**src/rtl/rs_ff_response_checker_sat_counter.sv**
```systemverilog
// Event counter that sticks at all-ones instead of wrapping; clr wins over inc.
module sat_counter #(
    parameter int W = 8
) (
    input  logic         CLK,
    input  logic         RST_N,
    input  logic         clr,
    input  logic         inc,
    output logic [W-1:0] cnt
);
    localparam logic [W-1:0] ZERO_C = {W{1'b0}};
    localparam logic [W-1:0] MAX_C  = {W{1'b1}};
    localparam logic [W-1:0] ONE_C  = {{(W-1){1'b0}}, 1'b1};

    logic [W-1:0] cnt_r;

    // Count register: clear, saturating increment, or hold.
    always_ff @(posedge CLK or negedge RST_N) begin
        if (!RST_N) begin
            cnt_r <= ZERO_C;
        end else if (clr) begin
            cnt_r <= ZERO_C;
        end else if (inc && (cnt_r != MAX_C)) begin
            cnt_r <= cnt_r + ONE_C;
        end else begin
            cnt_r <= cnt_r;
        end
    end

    assign cnt = cnt_r;

endmodule

```
**config.mk**
```make
export PLATFORM = ihp-sg13g2
export DESIGN_NAME = sat_counter
export DESIGN_NICKNAME = d
export VERILOG_FILES = /design/src/rtl/rs_ff_response_checker_sat_counter.sv
export SDC_FILE = /design/constraint.sdc
export NUM_CORES = 1
export LEC_CHECK = 0
export BUFFER_PORTS_ARGS = -buffer_cell sg13g2_buf_2
export CORE_AREA = 24 24 87 90
export DETAILED_ROUTE_END_ITERATION = 12
export DIE_AREA = 0 0 111 114
export SYNTH_ARGS = -nofsm -noshare
export SYNTH_HDL_FRONTEND = slang
export SYNTH_SLANG_ARGS = --single-unit
```
**constraint.sdc**
```tcl
create_clock -name CLK -period 1.25 [get_ports CLK]
set_clock_uncertainty 0.05 [all_clocks]
set_input_delay 0.25 -clock CLK [delete_from_list [all_inputs] [get_ports CLK]]
set_output_delay 0.25 -clock CLK [all_outputs]
set_load 0.05 [all_outputs]
```
==> run metrics, run 1 <==
Die Width=111 um; area grow syn2layout=17.6%; maximum fanout along the worst path=5; sequential share of the synthesized area=54.4%; 1st-iter DRT viols=15; CTS tree=built; R2R cell count=4; Final Max Tran Viols=0; fill count=277; total number of vias=321; Max Root-Sink Buffers=2; fmax=1020 MHz; count of cell types in the netlist=17; setup TNS=0 ns; max-fanout violation count=0; Hold Crit Class=in2reg; Power Total=0.479 mW; Pleak=186 nW; Skew-Pair Late Insertion Delay=0.15 ns; hold depth=2; multi-input logic area=318 um2; Placement Setup Slack=0.177 ns; # rows=16; Util after Layout=22.3%; CTS H-tree lvls=1; clock transition at the registers of the reported paths=0.05 ns; clk sink count=8; largest net degree at the start of global routing=9; # diodes=0; Synth Net Count=47; Metal3 Routed Length=681 um; Post-CTS Hold Buffers=0; worst hold margin=0.230 ns; Max IR drop VDD=2.76 mV; CTS buffer count=3; Die ar.=12700 um2; area of the mapped netlist=720 um2; wirelength, routed=1340 um; Setup crit start kind=register; Clock Tree Root=buf_2; Starting Density=18.9%; min cycle time layout=0.985 ns; Slew HR=91.0%; vias in the first global route=326; DP Cell Count=54; Metal4 wire length=6 um; Crit path arrival time=0.97 ns; Post-Syn Instances=43; total track usage=1.65%; Ports=12; Core Region=3800 um2; placed cell area=820 um2; Synthesis Warnings=1; fraction of layout cells with a size suffix above 1=28.1%; setup ws final=0.265 ns; fin cells=57; hpwl dp=1080 um; per-cell routed wire length=23.5 um; sequential cell area=392 um2; critical path class=reg2reg; GPL Wtd Cong=0.491; fin crit share=78.8%; Design Area, Final=847 um2; max reg flops=8; Worst Path Required=1.23 ns; initial antenna violation count=0; Final nets=63; # Taps=0; Max Cap Viol=0; Final Hold Fails=0; first-pass GRT wire length=2100 um; CTS-repair resized insts=0; Final setup viols=0; number of synthesized register bits=8; status=complete, no violations; PD cells=565 nW/um2; mean area per synthesized cell=16.8 um2; Die Y=114 um; TritonRoute pass-1 iters=4; endpoint class of the critical path=register; post-CTS setup buffers=0; WL Metal2=651 um; Vias/cell=5.63; RSZ-0062 raised after global routing=false; grt ovf=0; worst-margin pin slew=0.225 ns; Final ANT Viol Nets=0; DRC=0; Port Buf Inserts=11
## routing by layer
layer   vias up  GRT usage (%)  share of wire (%)
Metal4        0              0               0.45
Metal1      183              -                  -
Metal5        -              0                  0
Metal2      136           3.55                 49
Metal3        2           3.10                 51
## critical path, stage by stage, from the launching register on
cell and delay (ns):
dfrbpq_1 0.22, nand4_1 0.24, a21oi_2 0.16, nand2_2 0.08
mux2_1 0.13
## cells in the final DEF, fill, tap and decap left out
cell      synthesis  routed
nor2b_1           1       1
buf_2             0      14
and4_1            1       1
nand4_1           1       1
nor2_1            8       8
a21oi_1           4       4
a21oi_2           1       1
nand3_1           2       2
nor4_1            1       1
mux2_1            2       2
nand2_1           4       4
nor3_1            3       3
inv_1             2       2
nand2_2           1       1
o21ai_1           1       1
dfrbpq_1          8       8
and2_1            2       2
xnor2_1           1       1
## synthesized netlist by cell type
master	n	share of area, %
inv_1	2	1.5
dfrbpq_1	8	54
xnor2_1	1	2.0
nand2_1	4	4.0
and4_1	1	2.0
mux2_1	2	5.0
a21oi_1	4	5.0
nand2_2	1	1.5
nor2b_1	1	1.3
nand4_1	1	1.5
nand3_1	2	2.5
o21ai_1	1	1.3
a21oi_2	1	2.0
nor2_1	8	8.1
and2_1	2	2.5
nor3_1	3	3.8
nor4_1	1	1.5
## final timing paths
kind | start | to | slack (ns)
setup / recovery | cnt[2]$_DFFE_PN0P_ | cnt[4]$_DFFE_PN0P_ | 0.26
hold / removal | clr | cnt[7]$_DFFE_PN0P_ | 0.23
setup reg to reg | cnt[2]$_DFFE_PN0P_ | cnt[4]$_DFFE_PN0P_ | 0.26
hold reg to reg | cnt[7]$_DFFE_PN0P_ | cnt[7]$_DFFE_PN0P_ | 0.27
max in group asynchronous | RST_N | cnt[3]$_DFFE_PN0P_ | 0.82
min in group asynchronous | RST_N | cnt[5]$_DFFE_PN0P_ | 0.30
## power breakdown
group	switching [mW]	internal (mW)	total, mW
registers	0.00344	0.351	0.354
clock network	0.0516	0.0474	0.0991
logic	0.0185	0.00741	0.0259
## cells by family after synthesis
kind of cell	Yosys count	synth area share [%]
compound gates	6	8.31
mux	2	5.04
buf+inv	2	1.51
flops	8	54.4
simple gates	24	28.7
xor+xnor	1	2.02
## layout make-up
cell class	count	area share, %
clock buffers	3	3.21
inverters	2	1.28
multi-input cells	33	37.5
flip-flops and latches	8	46.3
repair buffers	11	11.8
Power figures use the tool's default switching activity.
==> inputs of run 2 (changes only) <==
==> constraint.sdc (replaced) <==
create_clock -name CLK -period 0.83 [get_ports CLK]
set_clock_uncertainty 0.05 [all_clocks]
set_input_delay 0.166 -clock CLK [delete_from_list [all_inputs] [get_ports CLK]]
set_output_delay 0.166 -clock CLK [all_outputs]
set_load 0.05 [all_outputs]
==> run 2 against run 1 <==
  * The run now ends with negative setup slack unresolved
  * Critical endpoint is now cnt[7]$_DFFE_PN0P_
  * Routed wire length increased by 21%
  * Worst hold slack got worse by 0.088 ns
  * Global-route usage increased by 0.21 points
  * Largest cell class unchanged
  * Fmax increased by 11%
  * Via count increased by 21%
  * Critical path depth increased by 1
  * First-iteration DRC count decreased by 13%
==> run metrics, run 2 (synthesis results as in run 1) <==
status=finished, violations left; failing checks=negative setup slack; CP Capture Point=cnt[7]$_DFFE_PN0P_; Placement Setup Slack=-0.102 ns; maximum fanout along the worst path=3; Die Y=114 um; launching point of the worst reg2reg path=cnt[2]$_DFFE_PN0P_; fraction of layout cells with a size suffix above 1=49.3%; hold depth=2; setup ws final=-0.0587 ns; grt ovf=0; CTS buffer count=3; Clock Tree Root=buf_2; first-pass GRT wire length=2390 um; Core Region=3800 um2; Skew-Pair Late Insertion Delay=0.15 ns; Power Total=0.744 mW; largest net degree at the start of global routing=9; Final ANT Viol Nets=0; Max IR drop VDD=5.57 mV; # rows=16; hpwl dp=1290 um; clock transition at the registers of the reported paths=0.05 ns; per-cell routed wire length=23.5 um; Die Width=111 um; Final nets=75; total track usage=1.87%; Slew HR=92.6%; Worst Path Required=0.81 ns; max-fanout violation count=0; Top Family by Delay on Critical Path=simple AND/OR/NAND/NOR gates; area grow syn2layout=52.9%; multi-input logic area=345 um2; Crit path arrival time=0.87 ns; total number of vias=387; Final Hold Fails=0; Final Max Tran Viols=0; Max Root-Sink Buffers=2; Ports=12; 1st-iter DRT viols=13; # Taps=0; critical path class=reg2reg; worst path bufs/invs=1; Max Cap Viol=0; max reg flops=8; Slowest-stage cell, CP=dfrbpq_2; fill count=261; worst-margin pin slew=0.184 ns; Post-CTS Hold Buffers=0; Starting Density=18.9%; CTS H-tree lvls=1; initial antenna violation count=0; Setup crit start kind=register; reg2reg end=cnt[7]$_DFFE_PN0P_; CTS tree=built; RSZ-0062 raised after global routing=true; TritonRoute pass-1 iters=4; endpoint class of the critical path=register; Die ar.=12700 um2; vias in the first global route=369; Vias/cell=5.61; PD cells=676 nW/um2; Hold Crit Class=in2reg; r2r setup slk=-0.06 ns; wirelength, routed=1620 um; commonest non-fill, non-tap cell in the layout=buf_2; clk sink count=8; Pleak=176 nW; Design Area, Final=1100 um2; placed cell area=922 um2; crit path from=cnt[2]$_DFFE_PN0P_; sequential cell area=406 um2; GPL Wtd Cong=0.480; R2R cell count=5; Port Buf Inserts=11; Levels on crit path=5; Final setup viols=5; # diodes=0; slowest cell delay on critical path=0.19 ns; fin crit share=107%; DP Cell Count=66; worst hold margin=0.142 ns; most frequent cells in the layout=buf_2, dfrbpq_2, buf_8; fmax=1130 MHz; DRC=0; crit-path cells=nand4_1 -> buf_2 -> nor2_2 -> a21oi_1 -> nor2_1; fin cells=69; min cycle time layout=0.889 ns
==> run 2: cell count changes in the layout (fill, tap and decap cells not counted), sizes merged <==
cell	before	now
buf	14	26
==> run 2: worst min path at each step <==
| stage | startpoint | slack [ns] | endpoint |
|---|---|---|---|
| 3_3_place_gp | clr | 0.30 | cnt[3]$_DFFE_PN0P_ |
| 3_5_place_dp | clr | 0.31 | cnt[3]$_DFFE_PN0P_ |
| 2_1_floorplan | clr | 0.17 | cnt[3]$_DFFE_PN0P_ |
| 6_report | clr | 0.14 | cnt[3]$_DFFE_PN0P_ |
| 5_1_grt | clr | 0.15 | cnt[3]$_DFFE_PN0P_ |
| 4_1_cts | clr | 0.14 | cnt[3]$_DFFE_PN0P_ |
==> run 2: area by class of cell <==
cell class / count / area share [%]
Sequential cell: 8 / 36.9
Multi-Input combinational cell: 33 / 31.3
Timing Repair Buffer: 23 / 28.3
Clock buffer: 3 / 2.47
Inverter: 2 / 0.988
==> run 2: repair_timing <==
item / CTS / global route
resized for setup: 7 / 19
pin swaps: 3 / 3
endpoints found under the hold margin: 0 / 0
setup buffers: 0 / 0
setup endpoints to repair: 9 / 16
==> run 2: per-stage QoR <==
stage          setup TNS, ns  utilization (%)
3_3_place_gp          -0.318             24.2
6_report              -0.236             29.0
2_1_floorplan         -0.548                -
3_5_place_dp          -0.430             24.2
5_1_grt               -0.589             29.0
4_1_cts               -0.202             26.1
==> run 2: metal layers <==
metal | global-route usage, % | part of all wire [%] | wire length, um
Metal5 | 0 | 0 | 0
Metal2 | 4.44 | 54 | 867
Metal4 | 0 | 2.5 | 40
Metal3 | 3.18 | 44 | 713
==> run 2: power by group <==
part / internal, mW / switching (mW)
Sequential: 0.531 / 0.00227
Combinational: 0.0243 / 0.0348
Clock: 0.0714 / 0.0799
==> inputs of run 3 (changes only) <==
==> constraint.sdc (replaced) <==
create_clock -name CLK -period 0.83 [get_ports CLK]
set_clock_uncertainty 0.05 [all_clocks]
set_input_delay 0.083 -clock CLK [delete_from_list [all_inputs] [get_ports CLK]]
set_output_delay 0.083 -clock CLK [all_outputs]
set_load 0.05 [all_outputs]
==> run 3 against run 2 <==
  * The run still ends with negative setup slack unresolved
  * Via count is 2.1% lower
  * Sequential share of layout area is 2.3 points higher
  * Final area is 5.9% lower
  * Combinational power is 8.5% lower
  * Die area stayed put
  * Critical endpoint is now cnt[4]$_DFFE_PN0P_
  * Largest cell class unchanged
==> run metrics, run 3 (synthesis results as in run 1) <==
status=finished, violations left; failing checks=negative setup slack; Slew HR=95.2%; fin crit share=108%; Metal3 Routed Length=738 um; Final Max Tran Viols=0; CTS tree=built; hold depth=2; max-fanout violation count=0; worst-margin pin slew=0.121 ns; Int Pwr=0.622 mW; vias in the first global route=392; GPL Wtd Cong=0.478; per-cell routed wire length=22.7 um; DRC=0; Power Total=0.741 mW; Vias/cell=5.12; Setup crit start kind=register; fmax=1110 MHz; Clock Tree Root=buf_2; PD cells=715 nW/um2; Ports=12; Port Buf Inserts=11; total track usage=1.90%; Max Cap Viol=0; fin cells=74; clock share of power=20.7%; Final setup viols=6; DP Cell Count=65; RSZ-0062 raised after global routing=true; Final nets=80; Max Root-Sink Buffers=2; TritonRoute pass-1 iters=3; critical path class=reg2reg; most frequent cells in the layout=buf_1, buf_2, dfrbpq_2; 1st-iter DRT viols=23; Metal4 wire length=0 um; initial antenna violation count=0; endpoint class of the critical path=register; Die ar.=12700 um2; Worst Path Required=0.82 ns; Final ANT Viol Nets=0; CTS H-tree lvls=1; # diodes=0; setup ws final=-0.0697 ns; maximum fanout along the worst path=3; first-pass GRT wire length=2480 um; fraction of layout cells with a size suffix above 1=41.9%; Pleak=175 nW; wirelength, routed=1680 um; Die Y=114 um; total number of vias=379; Skew-Pair Late Insertion Delay=0.15 ns; Seq pwr share=72.0%; CTS buffer count=3; sw power=0.119 mW; hpwl dp=1270 um; Hold Crit Class=in2reg; Final Hold Fails=0; Core Region=3800 um2; clock transition at the registers of the reported paths=0.05 ns; Logic pwr share=7.3%; largest net degree at the start of global routing=9; # Taps=0; Max IR drop VDD=2.34 mV; commonest non-fill, non-tap cell in the layout=buf_1; # rows=16; clk sink count=8; area grow syn2layout=43.8%; Sw Share=16.0%; WL Metal2=942 um; r2r setup slk=-0.07 ns; grt ovf=0; Starting Density=18.9%; Die Width=111 um; R2R cell count=5; max reg flops=8; Post-CTS Hold Buffers=0; Crit path arrival time=0.89 ns; min cycle time layout=0.900 ns; fill count=274
run 3: power by group through the flow:
stage / combinational, mW / clock [mW] / sequential, mW
global placement: 0.0468 / 0 / 0.541
detailed placement: 0.0477 / 0 / 0.541
CTS: 0.0491 / 0.157 / 0.533
floorplan: 0.00707 / 0 / 0.556
finish: 0.0541 / 0.153 / 0.534
global route: 0.0593 / 0.175 / 0.532
run 3: path summary, 6_finish.rpt:
kind                                          from                 end
worst max-delay path            cnt[2]$_DFFE_PN0P_  cnt[4]$_DFFE_PN0P_
worst min-delay path                           clr  cnt[7]$_DFFE_PN0P_
worst max register to register  cnt[2]$_DFFE_PN0P_  cnt[4]$_DFFE_PN0P_
worst min register to register  cnt[7]$_DFFE_PN0P_  cnt[7]$_DFFE_PN0P_
max in group asynchronous                    RST_N  cnt[0]$_DFFE_PN0P_
min in group asynchronous                    RST_N  cnt[4]$_DFFE_PN0P_
run 3: through the flow:
step	utilization (%)	cell area (um2)	setup WS (ns)	TNS (ns)	hold slack (ns)
global placement	24.0	914	-0.0165	-0.0559	0.222
floorplan	-	735	-0.158	-0.548	0.0888
finish	27.2	1040	-0.0697	-0.228	0.0746
CTS	25.5	971	-0.0558	-0.129	0.0721
detailed placement	24.0	914	-0.0678	-0.243	0.235
global route	27.2	1040	-0.119	-0.588	0.0739
run 3: timing repair:
action / 4_1_cts / 5_1_grt
setup buffers: 3 / 4
resized for setup: 3 / 8
pin swaps: 1 / 6
endpoints found under the setup margin: 5 / 9
gates cloned: 0 / 0
run 3: layout make-up:
class / instances / area, um2 / area share (%)
timing repair buffer: 28 / 247 / 23.8
multi-input combinational: 33 / 345 / 33.3
inverter: 2 / 10.9 / 1.05
clock buffer: 3 / 27.2 / 2.63
sequential: 8 / 406 / 39.2
run 3: critical path: stages, from the launching register on:
cell and delay, ns:
dfrbpq_2 0.19, nand4_1 0.14, buf_2 0.12, a21oi_2 0.10, nand2_2 0.06, mux2_1 0.13
run 3: metal layers:
metal / GRT usage (%) / up-vias / share of wire, %
Metal1: - / 218 / -
Metal4: 0 / 0 / 0
Metal5: 0 / - / 0
Metal2: 4.55 / 161 / 56
Metal3: 3.21 / 0 / 44
